--- config.mk ---
export PLATFORM = asap7
export DESIGN_NAME = id_ex_stage_flat
export DESIGN_NICKNAME = d
export VERILOG_FILES = /design/src/rtl/riscv_pipe_pkg.sv /design/src/rtl/id_ex_stage_if.sv /design/src/rtl/hazard_detect.sv /design/src/rtl/id_ex_stage.sv /design/src/flat_wrapper.sv
export SDC_FILE = /design/constraint.sdc
export NUM_CORES = 1
export LEC_CHECK = 0
export ABC_AREA = 1
export BUFFER_PORTS_ARGS = -buffer_cell BUFx4_ASAP7_75t_R
export CAP_MARGIN = 15
export CORE_UTILIZATION = 35
export CORNER = BC
export DETAILED_ROUTE_END_ITERATION = 16
export GPL_TIMING_DRIVEN = 0
export SETUP_SLACK_MARGIN = 15.0
export SYNTH_ARGS = -nofsm -noshare
export SYNTH_HDL_FRONTEND = slang
export SYNTH_SLANG_ARGS = --single-unit
--- constraint.sdc ---
# times in ps, capacitances in fF
create_clock -name CLK -period 335 [get_ports CLK]
set_input_delay 83.75 -clock CLK [delete_from_list [all_inputs] [get_ports CLK]]
set_output_delay 83.75 -clock CLK [all_outputs]
set_load 2 [all_outputs]
--- src/rtl/riscv_pipe_pkg.sv ---
// riscv_pipe_pkg: shared widths, operand-select encoding and EX control bundle
package riscv_pipe_pkg;
  localparam int DATA_WIDTH_D = 32;
  localparam int ADDR_WIDTH_D = 5;
  localparam int CNT_WIDTH_D = 16;
  localparam logic [4:0] ZERO_REG = 5'd0;
  typedef enum logic [1:0] {OP_ZERO, OP_WB, OP_RF} op_sel_t;
  typedef struct packed {
    logic valid;
    logic rd_wen;
    logic is_load;
  } ex_ctrl_t;
endpackage

--- src/rtl/id_ex_stage_if.sv ---
// id_ex_stage_if: decode, regfile, writeback and execute-bundle signals of the ID/EX stage
interface id_ex_stage_if #(
  parameter int DATA_WIDTH = riscv_pipe_pkg::DATA_WIDTH_D,
  parameter int ADDR_WIDTH = riscv_pipe_pkg::ADDR_WIDTH_D,
  parameter int CNT_WIDTH = riscv_pipe_pkg::CNT_WIDTH_D
);
  logic                  ID_VALID;
  logic [ADDR_WIDTH-1:0] ID_RS1_SEL;
  logic [ADDR_WIDTH-1:0] ID_RS2_SEL;
  logic                  ID_USES_RS1;
  logic                  ID_USES_RS2;
  logic [ADDR_WIDTH-1:0] ID_RD_SEL;
  logic                  ID_RD_WEN;
  logic                  ID_IS_LOAD;
  logic [DATA_WIDTH-1:0] SRC1_DOUT;
  logic [DATA_WIDTH-1:0] SRC2_DOUT;
  logic                  WB_WEN;
  logic [ADDR_WIDTH-1:0] WB_RD_SEL;
  logic [DATA_WIDTH-1:0] WB_DATA;
  logic                  EX_STALL;
  logic                  FLUSH;
  logic                  ID_READY;
  logic                  EX_VALID;
  logic [DATA_WIDTH-1:0] EX_RS1_VAL;
  logic [DATA_WIDTH-1:0] EX_RS2_VAL;
  logic [ADDR_WIDTH-1:0] EX_RS1_SEL;
  logic [ADDR_WIDTH-1:0] EX_RS2_SEL;
  logic [ADDR_WIDTH-1:0] EX_RD_SEL;
  logic                  EX_RD_WEN;
  logic                  EX_IS_LOAD;
  logic [CNT_WIDTH-1:0]  BUBBLE_CNT;
  modport master (
    output ID_VALID, ID_RS1_SEL, ID_RS2_SEL, ID_USES_RS1, ID_USES_RS2, ID_RD_SEL, ID_RD_WEN,
           ID_IS_LOAD, SRC1_DOUT, SRC2_DOUT, WB_WEN, WB_RD_SEL, WB_DATA, EX_STALL, FLUSH,
    input  ID_READY, EX_VALID, EX_RS1_VAL, EX_RS2_VAL, EX_RS1_SEL, EX_RS2_SEL, EX_RD_SEL,
           EX_RD_WEN, EX_IS_LOAD, BUBBLE_CNT
  );
  modport slave (
    input  ID_VALID, ID_RS1_SEL, ID_RS2_SEL, ID_USES_RS1, ID_USES_RS2, ID_RD_SEL, ID_RD_WEN,
           ID_IS_LOAD, SRC1_DOUT, SRC2_DOUT, WB_WEN, WB_RD_SEL, WB_DATA, EX_STALL, FLUSH,
    output ID_READY, EX_VALID, EX_RS1_VAL, EX_RS2_VAL, EX_RS1_SEL, EX_RS2_SEL, EX_RD_SEL,
           EX_RD_WEN, EX_IS_LOAD, BUBBLE_CNT
  );
endinterface

--- src/rtl/hazard_detect.sv ---
// hazard_detect: load-use hazard, ID operand bypass selects and EX operand refresh flags
module hazard_detect
  import riscv_pipe_pkg::*;
#(
  parameter int ADDR_WIDTH = ADDR_WIDTH_D
) (
  input  logic                  id_valid,
  input  logic [ADDR_WIDTH-1:0] id_rs1_sel,
  input  logic [ADDR_WIDTH-1:0] id_rs2_sel,
  input  logic                  id_uses_rs1,
  input  logic                  id_uses_rs2,
  input  logic                  ex_valid,
  input  logic                  ex_is_load,
  input  logic                  ex_rd_wen,
  input  logic [ADDR_WIDTH-1:0] ex_rd_sel,
  input  logic [ADDR_WIDTH-1:0] ex_rs1_sel,
  input  logic [ADDR_WIDTH-1:0] ex_rs2_sel,
  input  logic                  wb_wen,
  input  logic [ADDR_WIDTH-1:0] wb_rd_sel,
  output logic                  hazard,
  output op_sel_t               op1_sel,
  output op_sel_t               op2_sel,
  output logic                  refresh1,
  output logic                  refresh2
);
  localparam logic [ADDR_WIDTH-1:0] ZERO = ADDR_WIDTH'(ZERO_REG);
  logic wb_live;
  logic ex_load_live;
  always_comb begin
    wb_live = wb_wen && wb_rd_sel != ZERO;
    ex_load_live = ex_valid && ex_is_load && ex_rd_wen && ex_rd_sel != ZERO;
    op1_sel = id_rs1_sel == ZERO ? OP_ZERO : (wb_wen && wb_rd_sel == id_rs1_sel) ? OP_WB : OP_RF;
    op2_sel = id_rs2_sel == ZERO ? OP_ZERO : (wb_wen && wb_rd_sel == id_rs2_sel) ? OP_WB : OP_RF;
    refresh1 = wb_live && wb_rd_sel == ex_rs1_sel;
    refresh2 = wb_live && wb_rd_sel == ex_rs2_sel;
    hazard = id_valid && ex_load_live &&
             ((id_uses_rs1 && id_rs1_sel == ex_rd_sel) || (id_uses_rs2 && id_rs2_sel == ex_rd_sel));
  end
endmodule

--- src/rtl/id_ex_stage.sv ---
// id_ex_stage: ID/EX pipeline register with WB bypass, load-use bubbling, stall/flush and bubble counter
module id_ex_stage
  import riscv_pipe_pkg::*;
#(
  parameter int DATA_WIDTH = DATA_WIDTH_D,
  parameter int ADDR_WIDTH = ADDR_WIDTH_D,
  parameter int CNT_WIDTH = CNT_WIDTH_D
) (
  input logic         CLK,
  input logic         RESET,
  id_ex_stage_if.slave bus
);
  ex_ctrl_t              ctrl;
  logic [DATA_WIDTH-1:0] rs1_val, rs2_val, op1, op2;
  logic [ADDR_WIDTH-1:0] rs1_sel, rs2_sel, rd_sel;
  logic [CNT_WIDTH-1:0]  cnt;
  logic                  hazard, refresh1, refresh2;
  op_sel_t               op1_sel, op2_sel;
  hazard_detect #(.ADDR_WIDTH(ADDR_WIDTH)) u_hazard (
    .id_valid    (bus.ID_VALID),
    .id_rs1_sel  (bus.ID_RS1_SEL),
    .id_rs2_sel  (bus.ID_RS2_SEL),
    .id_uses_rs1 (bus.ID_USES_RS1),
    .id_uses_rs2 (bus.ID_USES_RS2),
    .ex_valid    (ctrl.valid),
    .ex_is_load  (ctrl.is_load),
    .ex_rd_wen   (ctrl.rd_wen),
    .ex_rd_sel   (rd_sel),
    .ex_rs1_sel  (rs1_sel),
    .ex_rs2_sel  (rs2_sel),
    .wb_wen      (bus.WB_WEN),
    .wb_rd_sel   (bus.WB_RD_SEL),
    .hazard      (hazard),
    .op1_sel     (op1_sel),
    .op2_sel     (op2_sel),
    .refresh1    (refresh1),
    .refresh2    (refresh2)
  );
  always_comb begin
    op1 = op1_sel == OP_ZERO ? '0 : op1_sel == OP_WB ? bus.WB_DATA : bus.SRC1_DOUT;
    op2 = op2_sel == OP_ZERO ? '0 : op2_sel == OP_WB ? bus.WB_DATA : bus.SRC2_DOUT;
  end
  // flush beats stall, stall beats the hazard bubble
  always_ff @(posedge CLK or negedge RESET) begin
    if (!RESET) begin
      ctrl <= '0;
      rs1_val <= '0;
      rs2_val <= '0;
      rs1_sel <= '0;
      rs2_sel <= '0;
      rd_sel <= '0;
      cnt <= '0;
    end else if (bus.FLUSH) begin
      ctrl.valid <= 1'b0;
    end else if (bus.EX_STALL) begin
      if (refresh1) rs1_val <= bus.WB_DATA;
      if (refresh2) rs2_val <= bus.WB_DATA;
    end else if (hazard) begin
      ctrl.valid <= 1'b0;
      cnt <= cnt + CNT_WIDTH'(cnt != '1);
    end else begin
      ctrl <= '{valid: bus.ID_VALID, rd_wen: bus.ID_RD_WEN, is_load: bus.ID_IS_LOAD};
      rs1_val <= op1;
      rs2_val <= op2;
      rs1_sel <= bus.ID_RS1_SEL;
      rs2_sel <= bus.ID_RS2_SEL;
      rd_sel <= bus.ID_RD_SEL;
    end
  end
  assign bus.ID_READY = bus.FLUSH || (!bus.EX_STALL && !hazard);
  assign bus.EX_VALID = ctrl.valid;
  assign bus.EX_RD_WEN = ctrl.rd_wen;
  assign bus.EX_IS_LOAD = ctrl.is_load;
  assign bus.EX_RS1_VAL = rs1_val;
  assign bus.EX_RS2_VAL = rs2_val;
  assign bus.EX_RS1_SEL = rs1_sel;
  assign bus.EX_RS2_SEL = rs2_sel;
  assign bus.EX_RD_SEL = rd_sel;
  assign bus.BUBBLE_CNT = cnt;
endmodule
--- src/flat_wrapper.sv ---
// flat-port wrapper written by rule: the top's interface ports become plain ports
module id_ex_stage_flat import riscv_pipe_pkg::*;
#(
  parameter int DATA_WIDTH = DATA_WIDTH_D,
  parameter int ADDR_WIDTH = ADDR_WIDTH_D,
  parameter int CNT_WIDTH = CNT_WIDTH_D
)
  (CLK, RESET, bus_ID_VALID, bus_ID_RS1_SEL, bus_ID_RS2_SEL, bus_ID_USES_RS1, bus_ID_USES_RS2, bus_ID_RD_SEL, bus_ID_RD_WEN, bus_ID_IS_LOAD, bus_SRC1_DOUT, bus_SRC2_DOUT, bus_WB_WEN, bus_WB_RD_SEL, bus_WB_DATA, bus_EX_STALL, bus_FLUSH, bus_ID_READY, bus_EX_VALID, bus_EX_RS1_VAL, bus_EX_RS2_VAL, bus_EX_RS1_SEL, bus_EX_RS2_SEL, bus_EX_RD_SEL, bus_EX_RD_WEN, bus_EX_IS_LOAD, bus_BUBBLE_CNT);
  id_ex_stage_if #(.DATA_WIDTH(DATA_WIDTH), .ADDR_WIDTH(ADDR_WIDTH), .CNT_WIDTH(CNT_WIDTH)) bus_i ();
  input logic CLK;
  input logic RESET;
  input wire logic [$bits(bus_i.ID_VALID)-1:0] bus_ID_VALID;
  input wire logic [$bits(bus_i.ID_RS1_SEL)-1:0] bus_ID_RS1_SEL;
  input wire logic [$bits(bus_i.ID_RS2_SEL)-1:0] bus_ID_RS2_SEL;
  input wire logic [$bits(bus_i.ID_USES_RS1)-1:0] bus_ID_USES_RS1;
  input wire logic [$bits(bus_i.ID_USES_RS2)-1:0] bus_ID_USES_RS2;
  input wire logic [$bits(bus_i.ID_RD_SEL)-1:0] bus_ID_RD_SEL;
  input wire logic [$bits(bus_i.ID_RD_WEN)-1:0] bus_ID_RD_WEN;
  input wire logic [$bits(bus_i.ID_IS_LOAD)-1:0] bus_ID_IS_LOAD;
  input wire logic [$bits(bus_i.SRC1_DOUT)-1:0] bus_SRC1_DOUT;
  input wire logic [$bits(bus_i.SRC2_DOUT)-1:0] bus_SRC2_DOUT;
  input wire logic [$bits(bus_i.WB_WEN)-1:0] bus_WB_WEN;
  input wire logic [$bits(bus_i.WB_RD_SEL)-1:0] bus_WB_RD_SEL;
  input wire logic [$bits(bus_i.WB_DATA)-1:0] bus_WB_DATA;
  input wire logic [$bits(bus_i.EX_STALL)-1:0] bus_EX_STALL;
  input wire logic [$bits(bus_i.FLUSH)-1:0] bus_FLUSH;
  output wire logic [$bits(bus_i.ID_READY)-1:0] bus_ID_READY;
  output wire logic [$bits(bus_i.EX_VALID)-1:0] bus_EX_VALID;
  output wire logic [$bits(bus_i.EX_RS1_VAL)-1:0] bus_EX_RS1_VAL;
  output wire logic [$bits(bus_i.EX_RS2_VAL)-1:0] bus_EX_RS2_VAL;
  output wire logic [$bits(bus_i.EX_RS1_SEL)-1:0] bus_EX_RS1_SEL;
  output wire logic [$bits(bus_i.EX_RS2_SEL)-1:0] bus_EX_RS2_SEL;
  output wire logic [$bits(bus_i.EX_RD_SEL)-1:0] bus_EX_RD_SEL;
  output wire logic [$bits(bus_i.EX_RD_WEN)-1:0] bus_EX_RD_WEN;
  output wire logic [$bits(bus_i.EX_IS_LOAD)-1:0] bus_EX_IS_LOAD;
  output wire logic [$bits(bus_i.BUBBLE_CNT)-1:0] bus_BUBBLE_CNT;
  assign bus_i.ID_VALID = bus_ID_VALID;
  assign bus_i.ID_RS1_SEL = bus_ID_RS1_SEL;
  assign bus_i.ID_RS2_SEL = bus_ID_RS2_SEL;
  assign bus_i.ID_USES_RS1 = bus_ID_USES_RS1;
  assign bus_i.ID_USES_RS2 = bus_ID_USES_RS2;
  assign bus_i.ID_RD_SEL = bus_ID_RD_SEL;
  assign bus_i.ID_RD_WEN = bus_ID_RD_WEN;
  assign bus_i.ID_IS_LOAD = bus_ID_IS_LOAD;
  assign bus_i.SRC1_DOUT = bus_SRC1_DOUT;
  assign bus_i.SRC2_DOUT = bus_SRC2_DOUT;
  assign bus_i.WB_WEN = bus_WB_WEN;
  assign bus_i.WB_RD_SEL = bus_WB_RD_SEL;
  assign bus_i.WB_DATA = bus_WB_DATA;
  assign bus_i.EX_STALL = bus_EX_STALL;
  assign bus_i.FLUSH = bus_FLUSH;
  assign bus_ID_READY = bus_i.ID_READY;
  assign bus_EX_VALID = bus_i.EX_VALID;
  assign bus_EX_RS1_VAL = bus_i.EX_RS1_VAL;
  assign bus_EX_RS2_VAL = bus_i.EX_RS2_VAL;
  assign bus_EX_RS1_SEL = bus_i.EX_RS1_SEL;
  assign bus_EX_RS2_SEL = bus_i.EX_RS2_SEL;
  assign bus_EX_RD_SEL = bus_i.EX_RD_SEL;
  assign bus_EX_RD_WEN = bus_i.EX_RD_WEN;
  assign bus_EX_IS_LOAD = bus_i.EX_IS_LOAD;
  assign bus_BUBBLE_CNT = bus_i.BUBBLE_CNT;
  id_ex_stage #(.DATA_WIDTH(DATA_WIDTH), .ADDR_WIDTH(ADDR_WIDTH), .CNT_WIDTH(CNT_WIDTH)) u_core (.CLK(CLK), .RESET(RESET), .bus(bus_i));
endmodule
==> After elaboration in Yosys (flattened, before gate mapping) <==
Index checks and enable logic that the tools add are counted.
{ "totals": {"input_bits": 126, "register_bits": 98, "out_inout_bits": 99, "elab_cells": 71} }
{ "op_classes": {"add_sub_neg": 1, "n_mux": 18, "n_eq_ne": 13, "n_reduce_logical": 27, "bitwise": 3} }
{ "ops": {"columns": ["op", "n"], "rows": [
  ["32-bit two-way mux", 10],
  ["5-bit equality test", 6],
  ["16-bit by 1-bit adder with 16-bit output", 1],
  ["16-bit != test (second input constant)", 1],
  ["1-bit logical AND", 13],
  ["3-bit AND reduction", 4],
  ["5-bit logical NOT", 2],
  ["2-bit two-way mux", 5],
  ["5-bit nonzero test", 2],
  ["2-bit by 1-bit != test with 1-bit output (second input constant)", 3],
  ["2-bit by 1-bit equality test with 1-bit output (second input constant)", 2],
  ["2-bit logical NOT", 2],
  ["3-bit two-way mux", 1],
  ["1-bit inverter", 3],
  ["1-bit logical NOT", 2],
  ["1-bit logical OR", 2],
  ["1-bit two-way mux", 2],
  ["2-bit != test (second input constant)", 1]
]} }

==> Logic depth before layout (Yosys ltp) <==
{ "logic_depth": {"ltp_word": 9, "mapped_depth": 11, "mapped_depth_nobuf": 9} }

==> Hierarchy <==
From an unflattened synthesis, not the netlist that was laid out.
{ "unflattened": {"hier_cells": 612, "area_unflattened_um2": 84.156} }
{ "modules_own_cells": {"columns": ["module", "area_per_inst_um2", "seq_area_each_um2", "n_inst", "cells_each"], "rows": [
  ["id_ex_stage", 75.058, 37.150, 1, 545],
  ["hazard_detect", 9.098, 0.000, 1, 67]
]} }

==> Least setup slack after synthesis <==
Ideal clock, no wire load.
{ "synth_timing": {"path_type": "input to output", "from": "input bus_ID_RS2_SEL[4]", "to": "output bus_ID_READY", "cell_stages": 7, "t_arrival_ps": 189.0, "slack_ps": 62.3, "n_path_buf": 1, "required_time_ps": 251.2, "cell_sequence": "BUFx4f > XOR2x1 > NAND2x2 > NOR3x1 > OAI21x1 > NAND2x2 > NAND2x1"} }
{ "synth_between": {"elab_chain_cells": 7} }
{ "synth_rtl": {"columns": ["element", "line", "rtl"], "rows": [
  ["from (decl)", "flat_wrapper.sv:14", "input wire logic [$bits(bus_i.ID_RS2_SEL)-1:0] bus_ID_RS2_SEL;"],
  ["5-bit equality test", "hazard_detect.sv:37", "((id_uses_rs1 && id_rs1_sel == ex_rd_sel) || (id_uses_rs2 && id_rs2_sel == ex_rd_sel));"],
  ["1-bit logical AND", "hazard_detect.sv:37", null],
  ["1-bit logical OR", "hazard_detect.sv:37", null],
  ["1-bit logical AND", "hazard_detect.sv:36", "hazard = id_valid && ex_load_live &&"],
  ["1-bit logical NOT", "id_ex_stage.sv:70", "assign bus.ID_READY = bus.FLUSH || (!bus.EX_STALL && !hazard);"],
  ["1-bit logical AND", "id_ex_stage.sv:70", null],
  ["1-bit logical OR", "id_ex_stage.sv:70", null],
  ["to (decl)", "flat_wrapper.sv:27", "output wire logic [$bits(bus_i.ID_READY)-1:0] bus_ID_READY;"]
]} }
No other way between the ends.

==> Worst setup path in the final report <==
{ "layout_timing": {"from": "register u_core.rd_sel[4] (netlist: u_core.bus.EX_RD_SEL[4])", "to": "output bus_ID_READY"} }
{ "layout_between": {"elab_chain_cells": 7, "elab_cells_between_ends": 12, "cone_classes": "eq/ne (2); reduce/logical (10)"} }
{ "layout_rtl": {"columns": ["element", "line", "rtl"], "rows": [
  ["from (decl)", "id_ex_stage.sv:15", "logic [ADDR_WIDTH-1:0] rs1_sel, rs2_sel, rd_sel;"],
  ["from (signal assigned)", "id_ex_stage.sv:67", "rd_sel <= bus.ID_RD_SEL;"],
  ["5-bit equality test or 5-bit nonzero test (tied branches)", "hazard_detect.sv:37, hazard_detect.sv:31", null],
  ["1-bit logical AND (on tied branches)", "hazard_detect.sv:37, hazard_detect.sv:31", null],
  ["1-bit logical OR or 1-bit logical AND (tied branches)", "hazard_detect.sv:37, hazard_detect.sv:36", null],
  ["1-bit logical AND (*)", "hazard_detect.sv:36", null],
  ["1-bit logical NOT (*)", "id_ex_stage.sv:70", null],
  ["1-bit logical AND (*)", "id_ex_stage.sv:70", null],
  ["1-bit logical OR (*)", "id_ex_stage.sv:70", null]
]} }
Every way passes the cells marked *; elsewhere a longest branch is shown, timed or not.

==> out/qor.tcl <==
set qor(vias_per_cell) 6.21
set qor(outcome) {complete, but fails checks}
set qor(min_path_type) {in -> async}
set qor(detail_route.first_pass.iterations) 4
set qor(worstSetupEndpoint) {bus_ID_READY}
set qor(drc) 0
set qor(wire_per_inst_um) 2.11
set qor(top_level_ports) 225
set qor(setup.worst_path.start) {u_core.bus.EX_RD_SEL[4]}
set qor(synth_seq_cells) 98
set qor(floorplan.rows) 67
set qor(final_layout_size_suffix_gt1_share_pct) 30.2
set qor(average_instance_area_after_synthesis_um2) 0.125
set qor(placement.io_buffers) 218
set qor(synth_warnings) 1
set qor(clock_path_buffers) 2
set qor(final_cell_area_um2) 149
set qor(dominant_cells_by_area_after_synthesis) {DFFASRHQNx1_ASAP7_75t_R 32%, OAI21x1_ASAP7_75t_R 23%, NAND2x1_ASAP7_75t_R 8.8%}
set qor(tritoncts_num_sinks) 98
set qor(timing_worst_setup_path_type) {reg -> out}
set qor(synth_comb_area_leader) {compound AO/OA/AOI/OAI gates}
set qor(commonest_non_fill_non_tap_cell_in_the_layout) {OAI21x1_ASAP7_75t_R}
set qor(grt_pass1_wl_mm) 4.49
set qor(leakagePower_nw) 78.6
set qor(tritoncts.num_buffers) 9
set qor(numnets_final) 1385
set qor(area_share_of_fa_ha_maj_cells_after_synthesis_pct) 0
set qor(reg2regPathDepth) 11
set qor(die-width_um) 20.2
set qor(tightestPinTransition_ps) 378
set qor(power_density_nw_per_um2) 8510
set qor(worst_slew_margin_rel_pct) -18.2
set qor(fin_worst_skew_ps) 5.85
set qor(leading_cell_types_in_the_layout_fill_and_taps_excluded) {232 x OAI21x1_ASAP7_75t_R, 228 x BUFx4_ASAP7_75t_R, 210 x INVx1_ASAP7_75t_R}
set qor(place_inst) 1372
set qor(h-tree-depth) 3
set qor(detailed_place.area_um2) 146
set qor(crit_path_end_kind) {output pin}
set qor(worst_path_arrival_ps) 225
set qor(gp_routability_congestion) 0.572
set qor(mappedNetlistArea_um2) 116
set qor(worst_path_top_cell_family_by_delay) {simple AND/OR/NAND/NOR gates}
set qor(die_ar_um2) 407
set qor(fin_crit_ps) 309
set qor(failed_checks) {slew limit}
set qor(synth_top_cell_by_area) {DFFASRHQNx1_ASAP7_75t_R}
set qor(fillerInstances) 1769
set qor(maxSlewViolCount) 43
set qor(fin_crit_sh_pct) 92.2
set qor(number_of_global_route_vias_before_repair) 8282
set qor(synthXorXnorAreaFrac_pct) 5.01
set qor(regArea_um2) 37.1
set qor(multiInputGateArea_um2) 61.9
set qor(crit_buf_inv) 2
set qor(timing.max_cap.violations) 0
set qor(synth_simple_gate_area_share_pct) 16.9
set qor(worstReg2RegStart) {u_core.bus.EX_RD_SEL[4]}
set qor(longest_individual_stage_delay_on_the_worst_path_ps) 45
set qor(ctsResizeCount) 0
set qor(synth_cell_type_count) 32
set qor(total_detailed_routing_wirelength_mm) 2.94
set qor(cp_data_required_time_ps) 251
set qor(reg2reg_slack_ps) 87
set qor(rsz_0062_raised_after_global_routing) {false}
set qor(main_synth_ff_type) {DFFASRHQNx1_ASAP7_75t_R}
set qor(gr-usage-all-layers_pct) 8.82
set qor(cell_at_the_slowest_stage_of_the_critical_path) {DFFASRHQNx1_ASAP7_75t_R}
set qor(count_of_cell_instances_traversed_by_the_critical_path) 8
set qor(critPathLaunchType) {flop}
set qor(hold_buffers) 0
set qor(crit-reg2reg-capture) {u_core.bus.EX_RS1_VAL[27]}
set qor(fmax_ghz) 3.24
set qor(worst_skew_pair.late_latency_ps) 53
set qor(diodes) 0
set qor(grt_start_max_net_pins) 99
set qor(setup_tns_ps) 0
set qor(drtAntennaViolNets) 0
set qor(path_max_fanout) 5
set qor(hold_violations) 0
set qor(starting_utilization_of_the_core_area_pct) 35.3
set qor(area_delta_synth_final_pct) 28.7
set qor(netlist.area_leader.share_pct) 32.1
set qor(core_region_area_um2) 328
set qor(tritoncts) {built}
set qor(worst_setup_hold_path_clk_slew_ps) 25
set qor(crit_path_cell_trace) {BUFx6f, XOR2x1, NAND2x2, NOR3x1, OAI21x1, NAND2x2, NAND2x1, BUFx4}
set qor(finalSetupViolations) 0
set qor(ctsRootBufferMaster) {BUFx4_ASAP7_75t_R}
set qor(routed-via-count) 8682
set qor(synth_compound_area_share_pct) 31.6
set qor(grt_overflow_total) 0
set qor(synthArstFlopShare_pct) 100
set qor(die_height_um) 20.2
set qor(drt_iter0_drc) 128
set qor(synthesis.instances) 923
set qor(cpMostUsedCell) {NAND2x2_ASAP7_75t_R}
set qor(post_layout_nonfiller_instances) 1397
set qor(vdd_drop_max_mv) 2.03
set qor(ys_seq_area_share_pct) 32.1
set qor(dp.final_hpwl_mm) 2.37
-- power by group --
| part | internal (mW) | switching, mW | total, mW |
|---|---|---|---|
| logic | 0.269 | 0.300 | 0.569 |
| clock network | 0.108 | 0.163 | 0.271 |
| registers | 0.402 | 0.0255 | 0.427 |
| total | 0.779 | 0.489 | 1.27 |
-- synthesized netlist by cell type, types with 2 or more instances --
library cell / count
OAI21x1_ASAP7_75t_R: 232
INVx1_ASAP7_75t_R: 210
NAND2x1_ASAP7_75t_R: 117
DFFASRHQNx1_ASAP7_75t_R: 98
AOI21x1_ASAP7_75t_R: 73
AND2x2_ASAP7_75t_R: 33
XOR2x2_ASAP7_75t_R: 32
NOR2x1_ASAP7_75t_R: 25
BUFx2_ASAP7_75t_R: 16
BUFx3_ASAP7_75t_R: 14
BUFx12f_ASAP7_75t_R: 12
NAND2x2_ASAP7_75t_R: 8
BUFx6f_ASAP7_75t_R: 7
NOR3x1_ASAP7_75t_R: 7
AND3x1_ASAP7_75t_R: 5
INVx2_ASAP7_75t_R: 5
OR4x1_ASAP7_75t_R: 5
BUFx4f_ASAP7_75t_R: 3
NAND3x1_ASAP7_75t_R: 3
AO21x1_ASAP7_75t_R: 2
AOI22x1_ASAP7_75t_R: 2
OA21x2_ASAP7_75t_R: 2
XNOR2x2_ASAP7_75t_R: 2
XOR2x1_ASAP7_75t_R: 2
-- kinds of logic (layout without fill, tap and decap cells) --
logic type                count (synthesis)  after routing
xor gates and xnor gates                 36             36
buffers and inverters                   269            512
DFF                                      98             98
and+or+nand+nor                         206            206
AOI/OAI and AO/OA                       313            313
other                                     1             98
-- metal layers --
metal  vias up  global-route usage (%)  routed length [um]
M1        3415                       -                   -
M2        4706                    20.5                1170
M3         423                    16.7                1360
M4         136                    2.99                 253
M5           2                    3.16                 156
M6           0                       0                   0
M7           -                       0                   0
-- state kept, by name (all words and copies together), names as in the netlist --
register / count
u_core.bus.EX_VALID: 1
u_core.bus.EX_RS1_SEL: 5
u_core.bus.EX_RS2_SEL: 5
u_core.bus.EX_RS2_VAL: 32
u_core.bus.EX_RS1_VAL: 32
u_core.bus.EX_RD_WEN: 1
u_core.bus.EX_RD_SEL: 5
u_core.bus.BUBBLE_CNT: 16
u_core.bus.EX_IS_LOAD: 1
-- final cells by class --
class	count	share of cell area, %
multi-input cells	555	41.6
flip-flops and latches	98	24.9
repair buffers	228	15.5
inverters	215	6.36
plain buffers	54	4.79
tie cells	98	2.88
well taps	134	2.62
clock buffers	11	0.891
clock inverters	4	0.401
-- stage by stage --
step	hold slack (ps)	util, %	setup WS (ps)	power (mW)
final	38.3	45.4	26.0	1.27
after CTS	42.2	45.2	16.8	1.27
after floorplan	39.1	-	62.3	0.796
after global routing	40.4	45.4	16.0	1.32
after detailed placement	41.8	44.5	32.0	1.00
after global placement	41.5	44.5	31.0	1.00
-- repair_timing --
item / in CTS / in global routing
endpoints found under the setup margin: 1 / 1
setup buffers: 4 / 6
pin swaps: 0 / 5
cloned: 0 / 0
-- how the worst min path moves through the flow --
| stage | end | slack, ps |
|---|---|---|
| after floorplan | u_core.bus.EX_RD_WEN | 39 |
| after global placement | u_core.bus.EX_RD_WEN | 42 |
| after detailed placement | u_core.bus.BUBBLE_CNT[15] | 42 |
| after CTS | u_core.bus.BUBBLE_CNT[15] | 42 |
| after global routing | u_core.bus.EX_RS1_VAL[13] | 40 |
| final | u_core.bus.EX_RS1_VAL[13] | 38 |
No activity file was read; power rests on OpenSTA's default activity.
